`src/rtl/frame_parser.sv`:
```
// ---------------------------------------------------------------------------
// frame_parser
//
// Receive-side Ethernet frame parser for a GMII byte stream. Strips the
// preamble/SFD, extracts the DA, SA and length/type header fields, counts
// frame bytes, checks the CRC-32 FCS and reports a one-cycle end-of-frame
// status. Post-SFD bytes are forwarded through a fixed-latency delay line
// with start/end-of-frame markers.
//
// Parameters
//   MAX_LEN  largest good frame in bytes (DA through FCS)
//   MIN_LEN  smallest good frame in bytes (DA through FCS)
//   DLY      data-path latency in clock cycles (>= 2)
//
// Ports
//   iclk          clock, rising edge
//   irst_n        asynchronous active-low reset
//   irx_data      GMII receive byte
//   irx_dv        receive data valid
//   irx_er        receive error
//   o_state       parser state encoding
//   o_data        forwarded frame byte
//   o_dv          o_data valid
//   o_sof         first DA byte on o_data
//   o_eof         last FCS byte on o_data
//   o_da          destination address, first byte in [47:40]
//   o_sa          source address, first byte in [47:40]
//   o_len_type    length/type, first byte in [15:8]
//   o_hdr_vld     one-cycle pulse when the header fields update
//   o_frame_len   byte count DA through FCS
//   o_status_vld  one-cycle end-of-frame status pulse
//   o_good        frame error-free (valid with o_status_vld)
//   o_err_code    error reason (valid with o_status_vld)
// ---------------------------------------------------------------------------
module frame_parser #(
  parameter int MAX_LEN = 1518,
  parameter int MIN_LEN = 64,
  parameter int DLY     = 4
) (
  input  logic        iclk,
  input  logic        irst_n,
  input  logic [7:0]  irx_data,
  input  logic        irx_dv,
  input  logic        irx_er,
  output logic [2:0]  o_state,
  output logic [7:0]  o_data,
  output logic        o_dv,
  output logic        o_sof,
  output logic        o_eof,
  output logic [47:0] o_da,
  output logic [47:0] o_sa,
  output logic [15:0] o_len_type,
  output logic        o_hdr_vld,
  output logic [10:0] o_frame_len,
  output logic        o_status_vld,
  output logic        o_good,
  output logic [2:0]  o_err_code
);

  localparam logic [2:0] S_IDLE = 3'd0;
  localparam logic [2:0] S_PRE  = 3'd1;
  localparam logic [2:0] S_DA   = 3'd2;
  localparam logic [2:0] S_SA   = 3'd3;
  localparam logic [2:0] S_LEN  = 3'd4;
  localparam logic [2:0] S_DATA = 3'd5;
  localparam logic [2:0] S_DROP = 3'd6;

  localparam logic [2:0] E_NONE  = 3'd0;
  localparam logic [2:0] E_PRE   = 3'd1;
  localparam logic [2:0] E_RXER  = 3'd2;
  localparam logic [2:0] E_RUNT  = 3'd3;
  localparam logic [2:0] E_GIANT = 3'd4;
  localparam logic [2:0] E_FCS   = 3'd5;
  localparam logic [2:0] E_ABORT = 3'd6;

  localparam logic [10:0] MAX_LEN_C   = 11'(MAX_LEN);
  localparam logic [10:0] MIN_LEN_C   = 11'(MIN_LEN);
  localparam logic [10:0] CNT_SAT     = 11'h7FF;
  localparam logic [31:0] CRC_INIT    = 32'hFFFF_FFFF;
  localparam logic [31:0] CRC_RESIDUE = 32'hC704_DD7B;

  // MSB-first CRC-32 register fed with each byte LSB first. This is the
  // register-orientation of the reflected IEEE 802.3 CRC, so a frame with a
  // correct FCS leaves the well-known 0xC704DD7B residue.
  function automatic logic [31:0] crcStep(input logic [31:0] crcIn,
                                          input logic [7:0]  dataIn);
    logic [31:0] c;
    logic        fb;
    c = crcIn;
    for (int i = 0; i < 8; i++) begin
      fb = c[31] ^ dataIn[i];
      c  = {c[30:0], 1'b0};
      if (fb) c = c ^ 32'h04C1_1DB7;
    end
    return c;
  endfunction

  logic [2:0]  state_q,     state_d;
  logic        armed_q,     armed_d;
  logic        silent_q,    silent_d;
  logic [2:0]  preCnt_q,    preCnt_d;
  logic        sfdSeen_q,   sfdSeen_d;
  logic [10:0] byteCnt_q,   byteCnt_d;
  logic        rxErr_q,     rxErr_d;
  logic        preErr_q,    preErr_d;
  logic        giant_q,     giant_d;
  logic [31:0] crc_q,       crc_d;
  logic [47:0] daAcc_q,     daAcc_d;
  logic [47:0] saAcc_q,     saAcc_d;
  logic [7:0]  lenHi_q,     lenHi_d;
  logic [47:0] da_q,        da_d;
  logic [47:0] sa_q,        sa_d;
  logic [15:0] lenType_q,   lenType_d;
  logic        hdrVld_q,    hdrVld_d;
  logic [10:0] frameLen_q,  frameLen_d;
  logic        good_q,      good_d;
  logic [2:0]  errCode_q,   errCode_d;
  logic        statusVld_q, statusVld_d;

  logic [DLY-1:0][7:0] pipeData_q;
  logic [DLY-1:0]      pipeFlag_q;
  logic                lastFlag_q;

  logic [10:0] cntInc;
  logic        fwd;
  logic [2:0]  endCode;

  // Parser next-state logic. armed_q blocks a frame from starting until
  // irx_dv has been seen low at least once after reset, so a stream that is
  // already running at reset release is dropped silently. silent_q marks
  // that drop so it produces no status.
  always_comb begin
    state_d     = state_q;
    armed_d     = armed_q;
    silent_d    = silent_q;
    preCnt_d    = preCnt_q;
    sfdSeen_d   = sfdSeen_q;
    byteCnt_d   = byteCnt_q;
    rxErr_d     = rxErr_q;
    preErr_d    = preErr_q;
    giant_d     = giant_q;
    crc_d       = crc_q;
    daAcc_d     = daAcc_q;
    saAcc_d     = saAcc_q;
    lenHi_d     = lenHi_q;
    da_d        = da_q;
    sa_d        = sa_q;
    lenType_d   = lenType_q;
    hdrVld_d    = 1'b0;
    frameLen_d  = frameLen_q;
    good_d      = good_q;
    errCode_d   = errCode_q;
    statusVld_d = 1'b0;
    fwd         = 1'b0;
    endCode     = E_NONE;
    cntInc      = (byteCnt_q == CNT_SAT) ? byteCnt_q : byteCnt_q + 11'd1;

    if (!irx_dv) armed_d = 1'b1;
    if ((state_q != S_IDLE) && irx_er) rxErr_d = 1'b1;

    case (state_q)
      S_IDLE: begin
        if (irx_dv) begin
          if (armed_q) begin
            state_d   = S_PRE;
            preCnt_d  = 3'd0;
            sfdSeen_d = 1'b0;
            rxErr_d   = 1'b0;
            preErr_d  = 1'b0;
            giant_d   = 1'b0;
            byteCnt_d = 11'd0;
          end else begin
            state_d  = S_DROP;
            silent_d = 1'b1;
          end
        end
      end
      S_PRE: begin
        if (irx_dv) begin
          if (irx_data == 8'h55) begin
            if (preCnt_q == 3'd7) begin
              preErr_d = 1'b1;
              state_d  = S_DROP;
            end else begin
              preCnt_d = preCnt_q + 3'd1;
            end
          end else if (irx_data == 8'hD5) begin
            state_d   = S_DA;
            sfdSeen_d = 1'b1;
            byteCnt_d = 11'd0;
            crc_d     = CRC_INIT;
          end else begin
            preErr_d = 1'b1;
            state_d  = S_DROP;
          end
        end
      end
      S_DA, S_SA, S_LEN, S_DATA: fwd = irx_dv;
      S_DROP: fwd = irx_dv & sfdSeen_q & ~silent_q;
      default: state_d = S_IDLE;
    endcase

    // Header capture; byteCnt_q is the post-SFD index of the current byte.
    if (irx_dv) begin
      case (state_q)
        S_DA: begin
          daAcc_d = {daAcc_q[39:0], irx_data};
          if (byteCnt_q == 11'd5) state_d = S_SA;
        end
        S_SA: begin
          saAcc_d = {saAcc_q[39:0], irx_data};
          if (byteCnt_q == 11'd11) state_d = S_LEN;
        end
        S_LEN: begin
          if (byteCnt_q == 11'd12) begin
            lenHi_d = irx_data;
          end else if (byteCnt_q == 11'd13) begin
            da_d      = daAcc_q;
            sa_d      = saAcc_q;
            lenType_d = {lenHi_q, irx_data};
            hdrVld_d  = 1'b1;
            state_d   = S_DATA;
          end
        end
        default: ;
      endcase
    end

    // Forwarded bytes are counted and CRC'd even after a giant drop.
    if (fwd) begin
      byteCnt_d = cntInc;
      crc_d     = crcStep(crc_q, irx_data);
      if ((state_q != S_DROP) && (cntInc > MAX_LEN_C)) begin
        giant_d = 1'b1;
        state_d = S_DROP;
      end
    end

    // End of frame: the first edge sampling irx_dv low in any active state.
    if ((state_q != S_IDLE) && !irx_dv) begin
      state_d  = S_IDLE;
      silent_d = 1'b0;
      if (!silent_q) begin
        if (rxErr_q || irx_er)                     endCode = E_RXER;
        else if (preErr_q)                         endCode = E_PRE;
        else if ((state_q == S_PRE) || (state_q == S_DA) ||
                 (state_q == S_SA)  || (state_q == S_LEN))
                                                   endCode = E_ABORT;
        else if (giant_q)                          endCode = E_GIANT;
        else if (byteCnt_q < MIN_LEN_C)            endCode = E_RUNT;
        else if (crc_q != CRC_RESIDUE)             endCode = E_FCS;
        else                                       endCode = E_NONE;
        statusVld_d = 1'b1;
        frameLen_d  = byteCnt_q;
        errCode_d   = endCode;
        good_d      = (endCode == E_NONE);
      end
    end
  end

  // Parser state, counters, CRC, header fields and status registers.
  always_ff @(posedge iclk or negedge irst_n) begin
    if (!irst_n) begin
      state_q     <= S_IDLE;
      armed_q     <= 1'b0;
      silent_q    <= 1'b0;
      preCnt_q    <= 3'd0;
      sfdSeen_q   <= 1'b0;
      byteCnt_q   <= 11'd0;
      rxErr_q     <= 1'b0;
      preErr_q    <= 1'b0;
      giant_q     <= 1'b0;
      crc_q       <= 32'd0;
      daAcc_q     <= 48'd0;
      saAcc_q     <= 48'd0;
      lenHi_q     <= 8'd0;
      da_q        <= 48'd0;
      sa_q        <= 48'd0;
      lenType_q   <= 16'd0;
      hdrVld_q    <= 1'b0;
      frameLen_q  <= 11'd0;
      good_q      <= 1'b0;
      errCode_q   <= 3'd0;
      statusVld_q <= 1'b0;
    end else begin
      state_q     <= state_d;
      armed_q     <= armed_d;
      silent_q    <= silent_d;
      preCnt_q    <= preCnt_d;
      sfdSeen_q   <= sfdSeen_d;
      byteCnt_q   <= byteCnt_d;
      rxErr_q     <= rxErr_d;
      preErr_q    <= preErr_d;
      giant_q     <= giant_d;
      crc_q       <= crc_d;
      daAcc_q     <= daAcc_d;
      saAcc_q     <= saAcc_d;
      lenHi_q     <= lenHi_d;
      da_q        <= da_d;
      sa_q        <= sa_d;
      lenType_q   <= lenType_d;
      hdrVld_q    <= hdrVld_d;
      frameLen_q  <= frameLen_d;
      good_q      <= good_d;
      errCode_q   <= errCode_d;
      statusVld_q <= statusVld_d;
    end
  end

  // DLY-stage delay line; lastFlag_q holds the flag that left the output
  // stage one cycle earlier, for start-of-frame detection.
  always_ff @(posedge iclk or negedge irst_n) begin
    if (!irst_n) begin
      pipeData_q <= '0;
      pipeFlag_q <= '0;
      lastFlag_q <= 1'b0;
    end else begin
      pipeData_q <= {pipeData_q[DLY-2:0], irx_data};
      pipeFlag_q <= {pipeFlag_q[DLY-2:0], fwd};
      lastFlag_q <= pipeFlag_q[DLY-1];
    end
  end

  assign o_state      = state_q;
  assign o_data       = pipeData_q[DLY-1];
  assign o_dv         = pipeFlag_q[DLY-1];
  assign o_sof        = pipeFlag_q[DLY-1] & ~lastFlag_q;
  assign o_eof        = pipeFlag_q[DLY-1] & ~pipeFlag_q[DLY-2];
  assign o_da         = da_q;
  assign o_sa         = sa_q;
  assign o_len_type   = lenType_q;
  assign o_hdr_vld    = hdrVld_q;
  assign o_frame_len  = frameLen_q;
  assign o_status_vld = statusVld_q;
  assign o_good       = good_q;
  assign o_err_code   = errCode_q;

endmodule

```
`config.mk`:
```
export PLATFORM = ihp-sg13g2
export DESIGN_NAME = frame_parser
export DESIGN_NICKNAME = d
export VERILOG_FILES = /design/src/rtl/frame_parser.sv
export SDC_FILE = /design/constraint.sdc
export NUM_CORES = 1
export LEC_CHECK = 0
export ABC_AREA = 1
export BUFFER_PORTS_ARGS = -buffer_cell sg13g2_buf_2
export CAP_MARGIN = 20
export CORE_UTILIZATION = 25
export DETAILED_ROUTE_END_ITERATION = 8
export SYNTH_ARGS = -nofsm -noshare
export SYNTH_HDL_FRONTEND = slang
export SYNTH_SLANG_ARGS = --single-unit
```
`constraint.sdc`:
```
create_clock -name iclk -period 2.4 [get_ports iclk]
set_input_delay 0 -clock iclk [delete_from_list [all_inputs] [get_ports iclk]]
set_output_delay 0 -clock iclk [all_outputs]
set_load 0.02 [all_outputs]
```
==> impl.org, run 1 <==
** Routing
- The final route contains 9547 vias.
- Routed wire length on Metal3 :: 22100 um
- The first routing iteration left 442 violations.
- Vias per inst :: 6.00
- Residual DRC :: 0
- Wires add up to 47300 um.
- Once detail routing completed, the nets flagged for antenna violations numbered 0.
- Metal2 layer wirelength in the final routing :: 24900 um
- 1st-pass router iterations :: 4
- After detailed routing, the average wire length per cell comes to 29.7 um.
- Metal4 Routed Length :: 401 um

** Power
- The worst-case IR drop observed on VDD is 9.95 mV.
- Switching fraction of total power :: 25.4%
- Share of power burned in registers :: 51.7%
- Cell internal power dissipation :: 14.9 mW
- Comb power frac :: 22.4%
- The clock network accounts for 25.8% of the total power.
- In this run the power spent charging and discharging nets is 5.06 mW.
- Areal power density over the cells :: 687 nW/um^2
- Summed over all cells, the static leakage comes to 4410 nW.

** STA
- Slew Limit Headroom :: 76.2%
- In the finished design, the share of the clock period the worst path needs comes to 79.5%.
- For the final database, setup skew stands at 0.00852 ns.
- Summed over all failing endpoints, the final setup total negative slack is 0 ns.
- Total count of max-transition violations in the final report :: 0
- Final-report setup violation count :: 0
- Hold Violations, Final :: 0
- For this run, the top clock speed supported by timing is 0.524 GHz.
- Setup repair after global routing left no endpoint under its margin.
- The clock period could shrink to 1.91 ns.
- Pins over their fanout limit :: 0
- Worst-margin pin slew :: 0.596 ns
- The tightest hold path in the finished design has a slack of 0.118 ns.

** Run
- Max-cap violation count :: 0

** Yosys
- Post-synthesis share of cell area spent on xor and xnor gates :: 4.25%
- After synthesis, the mean cell area works out to 18.9 sq um.
- In this run, distinct cell masters in the synthesized netlist total 28.
- After synthesis, the largest family of logic cells by area is compound AO/OA/AOI/OAI gates.
- Leading post-synthesis cells by cell area :: dfrbpq_1, o21ai_1, nand2_1
- Flop and latch count out of synthesis :: 325
- Top flip-flop cell by instance count after synthesis :: dfrbpq_1
- Sequential elements use 65.6% of the synthesized area.
- Number of nets produced by synthesis :: 1299
- For this run, the number of Yosys warnings is 1.
- Multiplexer share of the synthesized area :: 1.87%
- The biggest area contributor in the post-synthesis netlist is dfrbpq_1.
- The synthesized netlist devotes 11.2% of its cell area to compound gates.
- Summing the areas of all and, or, nand and nor instances in the mapped netlist gives 11.1% of the synthesized area.
- Cell area after synthesis :: 24300 sq um
- Post-Synthesis Cells :: 1287
- Share of the synthesized area in the top cell type :: 65.6%

** Critical path
- The critical path in this run is classified as input pin to flip-flop.
- Arrival time at the worst endpoint :: 2.07 ns
- The critical path ends at o_sa[16].
- Among all stages on the critical path, the largest delay is contributed by dlygate4sd3_1.
- Together, buffers and inverters on the worst path number 6.
- Register-to-register setup slack :: 0.55 ns
- Max FO, Critical Path :: 8
- Most numerous cell on the critical path :: nand2_1
- Source of the worst register-to-register timing path :: byteCnt_q[7]
- Cell family contributing the most delay on the critical path :: buffers and inverters
- Counting buffers and inverters, the worst setup path is 15 cells deep.
- Delay of the slowest cell on the worst path :: 0.36 ns
- In this run the critical register-to-register path is captured at o_sa[16].
- Tracing the worst setup path back leads to its startpoint at irx_data[1].
- At the worst endpoint, the required time is 2.56 ns.
- Number of cells on the worst reg-to-reg path :: 11
- STA classifies the critical path endpoint as a flip-flop.
- Crit-path cells :: dlygate4sd3_1 -> buf_2 -> inv_1 -> nand4_1 -> nor4_2 -> nand2_1 -> nand2_1 -> nand2_1 -> nand3_1 -> nand2_2 -> buf_4 -> buf_1 -> buf_1 -> nand2_1 -> o21ai_1
- Element type at the critical path start :: input pin

** Floorplanning
- Tap Count :: 0
- Once the floorplan was initialized, standard cells occupied 25.2% of the core.
- After floorplanning, the core was divided into 82 placement rows.
- Core footprint :: 96400 sq um
- For this design the top-level I/O count stands at 155.
- Die area :: 120000 sq um
- The die is 347 um tall.
- From left edge to right edge, the die measures 347 um.

** GRT
- The first global-routing pass estimated 71900 um of wire.
- GRT Total Usage :: 5.08%
- Pin count of the biggest net entering global routing :: 9
- Vias in the first global route :: 10033
- Number of antenna violations at the first check in global routing :: 0
- After global routing the overflow that remains totals 0.

** Finish
- The library cells used most frequently in the layout, excluding fill and tap cells, are dfrbpq_1, nand2_1, o21ai_1.
- In the final design database the tool counted 1598 nets.
- The library cell used most frequently in the layout, excluding fill and tap cells, is dfrbpq_1.
- Cells with a size suffix above 1 make up 15.1% of the layout.
- Ant diodes :: 0
- Area grow syn2layout :: 19.6%
- Fill cells in the final layout number 6226.
- Post-layout utilization of the core :: 30.1%

** Clock tree
- Total clock buffers created by CTS :: 50
- Clock tree from TritonCTS :: done
- Insertion delay to the later sink of the worst-skew pair :: 0.28 ns
- Clock sink count :: 325
- Clock-pin slew was measured on the worst setup and hold paths at 0.03 ns.
- After clock tree synthesis, the setup repair step added 0 buffers.
- Max H-tree Level :: 3
- CTS root buf :: buf_16
- The clock passes through at most 3 buffers.

** Place
- Detailed placement finished with a half-perimeter wire length of 36600 um.
- Count of input and output buffers :: 154
- Weighted congestion reported at the end of routability-driven placement :: 0.522

** Min path
- Worst Hold Class :: input pin to asynchronous set/reset pin

** Run status
- Status :: finished, final reports clean
==> cells in the mapped netlist (6+ instances only) <==
master    instances
xnor2_1          61
xor2_1           10
dfrbpq_1        325
buf_2            18
a22oi_1          24
nor2_1           29
nor3_1            6
o21ai_1         230
nand3_1          10
nand2_2           8
nand2_1         251
inv_1           161
mux2_1           25
nor2b_1           7
buf_1            48
a21oi_1          29
nand4_1          14
==> logic make-up (layout without fill, tap and decap cells) <==
group	Yosys count	in the layout
flops	325	325
compound gates	291	291
xor+xnor	71	71
buf+inv	232	537
mux	25	25
simple gates	343	343
==> area by class of cell <==
cell class	instances	area, sq um	area share (%)
Inverter	162	884	3.04
Sequential cell	325	15900	54.9
Clock buffer	58	2610	8.99
Multi-Input combinational cell	730	6890	23.7
Timing Repair Buffer	317	2720	9.37
==> per-stage QoR <==
stage                     total power, mW  instance area [sq um]  worst slack [ns]  cells
after global routing                 20.8                  29000             0.289   1592
final                                19.9                  29000             0.492   1592
after floorplan                      13.1                  24300             0.957   1287
after CTS                            20.1                  29000             0.475   1592
after global placement               14.8                  26300             0.567   1524
after detailed placement             14.9                  26300             0.498   1524
==> worst min path at each step <==
stage                            from  slack, ns             to  depth (start not counted)
after floorplan           irx_data[0]       0.03  pipeData_q[0]                          0
after global placement    irx_data[1]       0.13  pipeData_q[1]                          1
after detailed placement  irx_data[1]       0.13  pipeData_q[1]                          1
after CTS                      irst_n       0.11  byteCnt_q[10]                          2
after global routing           irst_n       0.12  byteCnt_q[10]                          2
final                          irst_n       0.12  byteCnt_q[10]                          2
==> power groups by stage <==
stage	registers, mW	logic (mW)	clock network, mW
after global placement	10.4	4.42	0
after CTS	10.3	4.52	5.22
after floorplan	10.6	2.49	0
after global routing	10.5	4.98	5.40
final	10.3	4.47	5.15
after detailed placement	10.4	4.48	0
==> flip-flops by register name, summed over array words and instances, names as in the netlist, 8 cells and up <==
name	count
crc_q	32
o_da	48
o_sa	48
byteCnt_q	11
lenHi_q	8
daAcc_q	48
o_len_type	16
saAcc_q	48
pipeData_q	24
o_frame_len	11
o_data	8
==> metal layers <==
| layer | vias to the layer above | part of all wire (%) | track usage (%) |
|---|---|---|---|
| Metal1 | 5038 | - | - |
| Metal2 | 4419 | 53 | 12.0 |
| Metal3 | 90 | 47 | 8.62 |
| Metal4 | 0 | 0.85 | 0 |
| Metal5 | - | 0 | 0 |
==> timing repair <==
item / CTS / global route
resized for setup: 0 / 0
hold buffers: 10 / 0
endpoints found under the hold margin: 13 / 0
Power figures use the tool's default switching activity.
==> run 2: changes to the inputs <==
Clock period 2.4 ns to 1.75 ns, I/O delays scaled along.
==> run 2 against run 1 <==
Net effect: cell count is 2.4% higher; global-route usage up 0.071 points; clock-buffer cell count decreased by 1.
==> impl.org, run 2 (synthesis results as in run 1) <==
** STA
- The slew at the pin with the worst max-slew slack was 0.388 ns (-0.208 ns).
- The final setup TNS was 0 ns (unchanged).
- Hold Violations, Final :: 0 (unchanged)
- The relative max-transition margin was 84.5% (+8.3 points).
- Of the available clock period, the critical path in the final layout requires 94.3%.
- Total count of max-transition violations in the final report :: 0 (unchanged)
- Clock Skew :: 0.0148 ns (+0.00632 ns)
- Min Tclk post-route :: 1.65 ns
- The max-fanout violation count came to 0 (unchanged).
- Timing-limited maximum frequency :: 0.606 GHz
- Final-report setup violation count :: 0 (unchanged)

** Finish
- Layout cell share with drive strength beyond 1 :: 16.3% (+1.2 points)
- Ant diodes :: 0 (unchanged)
- From synthesis to final layout, the design area changed by 21.3%.
- Top library cells by usage in the layout, fill and taps aside :: dfrbpq_1, nand2_1, o21ai_1
- The library cell used most frequently in the layout, excluding fill and tap cells, is dfrbpq_1.
- The count of non-filler cells in the finished layout came to 1631 (+2.4%).
- The post-route cell area was 29400 sq um (+1.4%).
- Fin nets :: 1636 (+2.4%)

** Critical path
- Setup CP Type :: input pin to flip-flop
- The arrival time at the worst endpoint came to 1.81 ns (-0.26 ns).
- STA classifies the critical path startpoint as an input pin.
- The worst register-to-register path begins at byteCnt_q[1].
- Crit. Startpoint :: irx_data[5]
- Worst Setup EP :: o_len_type[8]
- The maximum fanout encountered on the critical timing path was 8 (unchanged).
- Worst r2r dst :: o_state[1]
- The worst setup path is captured at a flip-flop.
- The critical path required time came to 1.91 ns (-0.65 ns).
- Register-to-register setup slack :: 0.16 ns (-0.39 ns)
- The worst-case reg-to-reg path depth came to 13 (+2).

** Place
- The routability congestion estimate came to 0.516 (-1.2%).
- Count of input and output buffers :: 154 (unchanged)
- Instance area after placement :: 26600 sq um (+1.4%)
- The detailed placer's ending HPWL is 37300 um (+1.7%).
- The number of placed cells counting well taps came to 1557 (+2.2%).

** Clock tree
- The clock-pin transition on the worst setup and hold timing paths is 0.03 ns (about the same).
- The maximum clock insertion buffer count came to 3 (unchanged).
- CTS root buf :: buf_16
- Insertion delay to the later sink of the worst-skew pair :: 0.29 ns (about the same)
- The number of clock sinks is 325 (unchanged).
- Total clock buffers created by CTS :: 50 (unchanged)
- Max H-tree Level :: 3 (unchanged)
- TritonCTS built the clock tree.

** Routing
- The detailed-routed wire length on Metal3 was 21800 um (-1.1%).
- The number of nets with antenna violations after routing was 0 (unchanged).
- Vias per inst :: 5.96 (-0.62%)
- The number of vias after detailed routing came to 9720 (+1.8%).
- The amount of wire on Metal4 after detailed routing is 765 um (+91%).
- Count of routing violations after the opening detailed-route iteration :: 318 (-28%)
- 1st-pass router iterations :: 4 (unchanged)
- Avg WL per Cell :: 29.3 um (-1.5%)
- The overall routed net length is 47800 um (+0.96%).
- The Metal2 wire length is 25100 um (+1.1%).
- The detailed-route DRC error count is 0 (unchanged).

** Min path
- Worst Hold Class :: input pin to asynchronous set/reset pin

** GRT
- GRT Total Usage :: 5.15% (+0.071 points)
- Vias in the first global route :: 10257 (+2.2%)
- The global route total overflow came to 0 (unchanged).
- The first-pass GRT wire length came to 72800 um (+1.3%).
- Pin count of the biggest net entering global routing :: 9 (unchanged)
- Number of antenna violations at the first check in global routing :: 0 (unchanged)

** Floorplanning
- The chip height is 347 um (unchanged).
- The placeable core region was 96400 sq um (unchanged).
- The chip width was 347 um (unchanged).
- The starting density of the core came to 25.2% (unchanged).
- The die area came to 120000 sq um (unchanged).
- The number of tap cells added at floorplan is 0 (unchanged).
- The number of rows in the core area came to 82 (unchanged).
- The number of placed I/O pins was 155 (unchanged).

** Power
- Leak :: 4380 nW (-0.59%)
- Worst IR drop on VDD :: 8.46 mV (-15%)
- Areal power density over the cells :: 932 nW/um^2 (+36%)

** Run status
- The flow ran to the end, and the final reports show no timing, DRC or antenna violations.

** Run
- The max-capacitance violation count came to 0 (unchanged).
==> run 2: cell types whose count changed in the layout (fill, tap and decap cells not counted), sizes merged <==
cell	delta
buf	+37
inv	+2
==> run 2: area by class of cell <==
cell class	instances	area (sq um)
Fill cell	6229	67000
Timing Repair Buffer	355	3150
Clock inverter	2	12.7
Sequential cell	325	15900
Multi-Input combinational cell	730	6890
Clock buffer	57	2590
Inverter	162	884
==> run 2: report_power, final <==
part	internal [mW]	switching (mW)
clock network	4.73	2.25
registers	13.3	0.876
logic	2.48	3.80
==> run 2: routing by layer <==
metal   share of wire (%)  up-vias  global-route usage, %
Metal5               0.13        -                      0
Metal4                1.6        6                      0
Metal3                 46      126                   8.55
Metal2                 53     4498                   12.4
Metal1                  -     5090                      -
==> run 2: worst max-delay path, stage by stage <==
cell and delay [ns]:
dlygate4sd3_1 0.36, buf_2 0.09, inv_1 0.04, nand4_1 0.12, nor4_2 0.15, buf_2 0.13
nand2_1 0.11, nand2_1 0.07, nand2_1 0.07, nand3_1 0.06, nand2_2 0.08, buf_8 0.13
buf_2 0.13, buf_2 0.13, mux2_1 0.14
==> run 2: repair_timing <==
| item | in CTS | in global routing |
|---|---|---|
| hold endpoints to repair | 10 | 0 |
| resized for setup | 0 | 5 |
| setup buffers | 0 | 5 |
| hold buffers | 10 | 0 |
| setup endpoints to repair | 0 | 90 |
==> run 2: how the worst min path moves through the flow <==
stage | from | endpoint | slack, ns | cells after the start
6_report | irst_n | byteCnt_q[10] | 0.04 | 1
5_1_grt | irst_n | byteCnt_q[10] | 0.02 | 1
4_1_cts | irst_n | byteCnt_q[10] | 0.04 | 1
3_5_place_dp | irx_data[5] | pipeData_q[5] | 0.11 | 1
3_3_place_gp | irx_data[1] | pipeData_q[1] | 0.11 | 1
2_1_floorplan | irx_data[0] | pipeData_q[0] | 0.03 | 0
==> run 2: through the flow <==
step | setup WS [ns] | total power, mW | hold WS, ns | utilization (%)
CTS | 0.0234 | 27.6 | 0.0385 | 30.5
floorplan | 0.307 | 18.0 | 0.0322 | -
detailed placement | 0.0566 | 20.5 | 0.113 | 27.6
global placement | 0.0988 | 20.4 | 0.112 | 27.6
global route | -0.0119 | 28.7 | 0.0222 | 30.5
finish | 0.100 | 27.4 | 0.0359 | 30.5
==> run 3: changes to the inputs <==
Settings changed: ABC_AREA 1 to 0, REMOVE_ABC_BUFFERS set to 1, SLEW_MARGIN set to 5.
==> run 3 against run 2 <==
Net effect: clock skew fell by 0.0018 ns; flip-flop and latch count did not move; highest routed layer is now Metal4; via count fell by 18%; critical endpoint is now o_da[20].
==> impl.org, run 3 <==
** STA
- Total count of max-transition violations in the final report :: 0 (unchanged)
- Hold Violations, Final :: 0 (unchanged)
- Clock Skew :: 0.0130 ns (-0.00183 ns)
- Setup repair after global routing missed its margin :: no
- Share of the cycle needed by the critical path after routing :: 90.6% (-3.7 points)
- The shortest clock period the worst path allows after layout was 1.59 ns (-0.0645 ns).
- Post-route worst setup slack :: 0.165 ns (+0.0645 ns)
- The worst hold slack across all endpoints was 0.0422 ns (+0.00627 ns).
- Setup tns final :: 0 ns (unchanged)
- Worst-margin pin slew :: 0.392 ns (+0.00408 ns)
- Pins over their fanout limit :: 0 (unchanged)
- Final-report setup violation count :: 0 (unchanged)
- Timing-limited maximum frequency :: 0.631 GHz (+4.1%)
- Slew Limit Headroom :: 84.4% (-0.16 points)

** Clock tree
- The clock-pin transition on the worst setup and hold timing paths came to 0.02 ns (about the same).
- TritonCTS built the clock tree.
- Largest buffer count on any clock path :: 3 (unchanged)
- The TritonCTS buffer count came to 50 (unchanged).
- The number of clock sinks was 325 (unchanged).
- The cell sitting at the root of the clock tree is a buf_16.
- Insertion delay to the later sink of the worst-skew pair :: 0.28 ns (about the same)
- The count of H-tree levels built during CTS came to 3 (unchanged).

** Critical path
- The worst setup path is of the flip-flop to flip-flop kind.
- The critical path required time came to 1.91 ns (about the same).
- Number of gates on the worst path with buffers counted :: 7 (-8)
- Number of cells on the worst reg-to-reg path :: 7 (-6)
- The maximum single-stage delay on the critical path was 0.27 ns (-0.09 ns).
- Element type at the critical path start :: flip-flop
- Arrival time at the worst endpoint :: 1.74 ns (-0.07 ns)
- Crit-path cells :: or4_1 -> nor4_2 -> nand3_1 -> buf_4 -> buf_2 -> buf_1 -> mux2_1
- The slowest stage of the critical path is the or4_1 cell.
- Count of buffer and inverter cells on the critical path :: 3 (-4)
- Max FO, Critical Path :: 8 (unchanged)
- In this design, the largest share of critical-path delay is due to simple AND/OR/NAND/NOR gates.
- The worst setup path is captured at a flip-flop.

** Routing
- 1st-pass router iterations :: 4 (unchanged)
- The detailed-route DRC error count is 0 (unchanged).
- The per-cell via count in the routed design was 6.36 (+6.7%).
- The overall routed net length is 45500 um (-4.7%).
- The highest layer touched by signal routing is Metal4.
- Count of routing violations after the opening detailed-route iteration :: 428 (+35%)
- The Metal2 wire length is 24300 um (-3.2%).
- The detailed-routed wire length on Metal3 came to 20400 um (-6.4%).
- The number of vias after detailed routing came to 7958 (-18%).
- Avg WL per Cell :: 36.4 um (+24%)
- Metal4 Routed Length :: 778 um (+1.7%)
- Count of nets left with antenna violations after detail routing :: 0 (unchanged)

** GRT
- The number of global-route vias before repair came to 8722 (-15%).
- The pin count of the biggest net entering global routing is 9 (unchanged).
- GRT Total Usage :: 4.95% (-0.19 points)
- The number of antenna violations at the first check in global routing came to 2 (+2).
- First-pass GRT wire length :: 67500 um (-7.4%)
- Overflow left after global routing :: 0 (unchanged)

** Place
- DP Wirelength :: 34900 um (-6.5%)
- Instance area after placement :: 26000 sq um (-2.5%)
- Weighted congestion reported at the end of routability-driven placement :: 0.484 (-6.1%)
- Count of input and output buffers :: 154 (unchanged)
- Setup slack after placement :: 0.164 ns (+0.107 ns)

** Yosys
- Cell area after synthesis :: 24000 sq um (-0.89%)
- The compound-gate portion of the synthesized area came to 3.93% (-7.3 points).
- The fraction of synthesized cell area taken by the top area cell type was 66.2% (+0.59 points).
- Post-synth top cells :: dfrbpq_1, mux2_1, xnor2_1
- Library cell occupying the most area in the post-synthesis netlist :: dfrbpq_1
- Post-synthesis share of cell area spent on xor and xnor gates :: 4.47% (+0.22 points)
- The per-instance average area after synthesis is 25.1 sq um (+33%).
- Post-synthesis cell type count :: 30 (+7.1%)
- Yosys Warn Count :: 1 (unchanged)
- Sequential-to-total area share from yosys stat :: 66.2% (+0.59 points)
- The most common cell in the synthesized netlist is dfrbpq_1.
- By area, the combinational part of the netlist is dominated by multiplexers.
- Leading post-synthesis cells by cell area :: dfrbpq_1, mux2_1, xnor2_1
- The most used flip-flop cell after synthesis is dfrbpq_1.
- Multiplexer share of the synthesized area :: 16.6% (+15 points)
- The simple-gate share of the synthesized area came to 5.02% (-6.1 points).
- The number of standard cells after synthesis is 959 (-25%).
- Flop and latch count out of synthesis :: 325 (unchanged)

** Run status
- Status :: finished, final reports clean

** Floorplanning
- Tap Count :: 0 (unchanged)
- Placement Rows :: 81 (-1.2%)
- Die span in x :: 345 um (-0.40%)
- Boundary pin count :: 155 (unchanged)
- Die area :: 119000 sq um (-0.80%)
- Core footprint :: 94800 sq um (-1.7%)
- The starting density of the core was 25.4% (+0.20 points).
- The chip height is 345 um (-0.40%).

** Finish
- The number of inserted filler cells in the final layout was 6015 (-3.4%).
- From synthesis to final layout, the design area changed by 19.4%.
- Finished Cell Area :: 28700 sq um (-2.5%)
- The ratio of cells with drive above 1 in the final layout is 19.5% (+3.2 points).
- The number of diodes came to 0 (unchanged).
- Leaving out fill and tap cells, the most frequent cells in the layout are dfrbpq_1, mux2_1, buf_2.
- The final net count was 1258 (-23%).
- The library cell used most frequently in the layout, excluding fill and tap cells, is dfrbpq_1.

** Power
- The leakage component of the power was 4340 nW (-0.90%).
- The power density over the cells was 824 nW/um^2 (-12%).
- Worst IR drop on VDD :: 22.8 mV (+170%)

** Min path
- Number of cells on the worst hold path :: 2
- In this run the worst hold path is classified as input pin to flip-flop.

** Run
- Max-cap violation count :: 0 (unchanged)
[run 3: cells by family (layout without fill, tap and decap cells)]
kind of cell / count (synthesis) / in the layout
xor+xnor: 74 / 74
flops: 325 / 325
buf+inv: 121 / 414
mux: 220 / 220
compound gates: 94 / 94
simple gates: 125 / 125
[run 3: worst register-to-register path: cells and delay by family, from the launching register on]
| family | cells | stage delay, ns |
|---|---|---|
| buffers and inverters | 3 | 0.50 |
| flip-flops | 1 | 0.22 |
| multiplexers | 1 | 0.18 |
| AND/OR/NAND/NOR | 3 | 0.57 |
[run 3: repair_timing]
| item | in CTS | in global routing |
|---|---|---|
| endpoints found under the hold margin | 17 | 0 |
| setup buffers | 0 | 0 |
| gates resized for setup | 0 | 0 |
| hold buffers | 9 | 0 |
[run 3: per-layer routing]
metal,GRT usage [%],vias up
Metal5,0,-
Metal4,0,0
Metal3,8.07,97
Metal2,12.1,3699
Metal1,-,4162
[run 3: metrics by stage]
| step | std cells | power, mW | utilization (%) |
|---|---|---|---|
| 4_1_cts | 1252 | 23.8 | 30.3 |
| 3_5_place_dp | 1185 | 16.7 | 27.4 |
| 2_1_floorplan | 888 | 15.3 | - |
| 3_3_place_gp | 1185 | 16.6 | 27.4 |
| 6_report | 1252 | 23.7 | 30.3 |
| 5_1_grt | 1252 | 24.5 | 30.3 |
[run 3: final timing paths]
check	endpoint	from	slack, ns
setup / recovery	o_da[20]	byteCnt_q[7]	0.16
hold / removal	pipeData_q[2]	irx_data[2]	0.04
setup reg to reg	o_da[20]	byteCnt_q[7]	0.16
hold reg to reg	o_data[7]	pipeData_q[23]	0.18
max in group asynchronous	pipeData_q[4]	irst_n	1.07
min in group asynchronous	o_da[28]	irst_n	0.12
[run 3: cell type report]
| cell class | count | area (sq um) | share of cell area (%) |
|---|---|---|---|
| Inverter | 50 | 272 | 0.948 |
| Timing Repair Buffer | 306 | 2690 | 9.36 |
| Clock buffer | 58 | 2610 | 9.09 |
| Multi-Input combinational cell | 513 | 7230 | 25.2 |
| Sequential cell | 325 | 15900 | 55.4 |
[run 3: report_power, final]
group          total (mW)  internal [mW]  switching (mW)
Combinational        3.99           1.91            2.08
Sequential           12.6           11.9           0.717
Clock                7.04           4.77            2.26
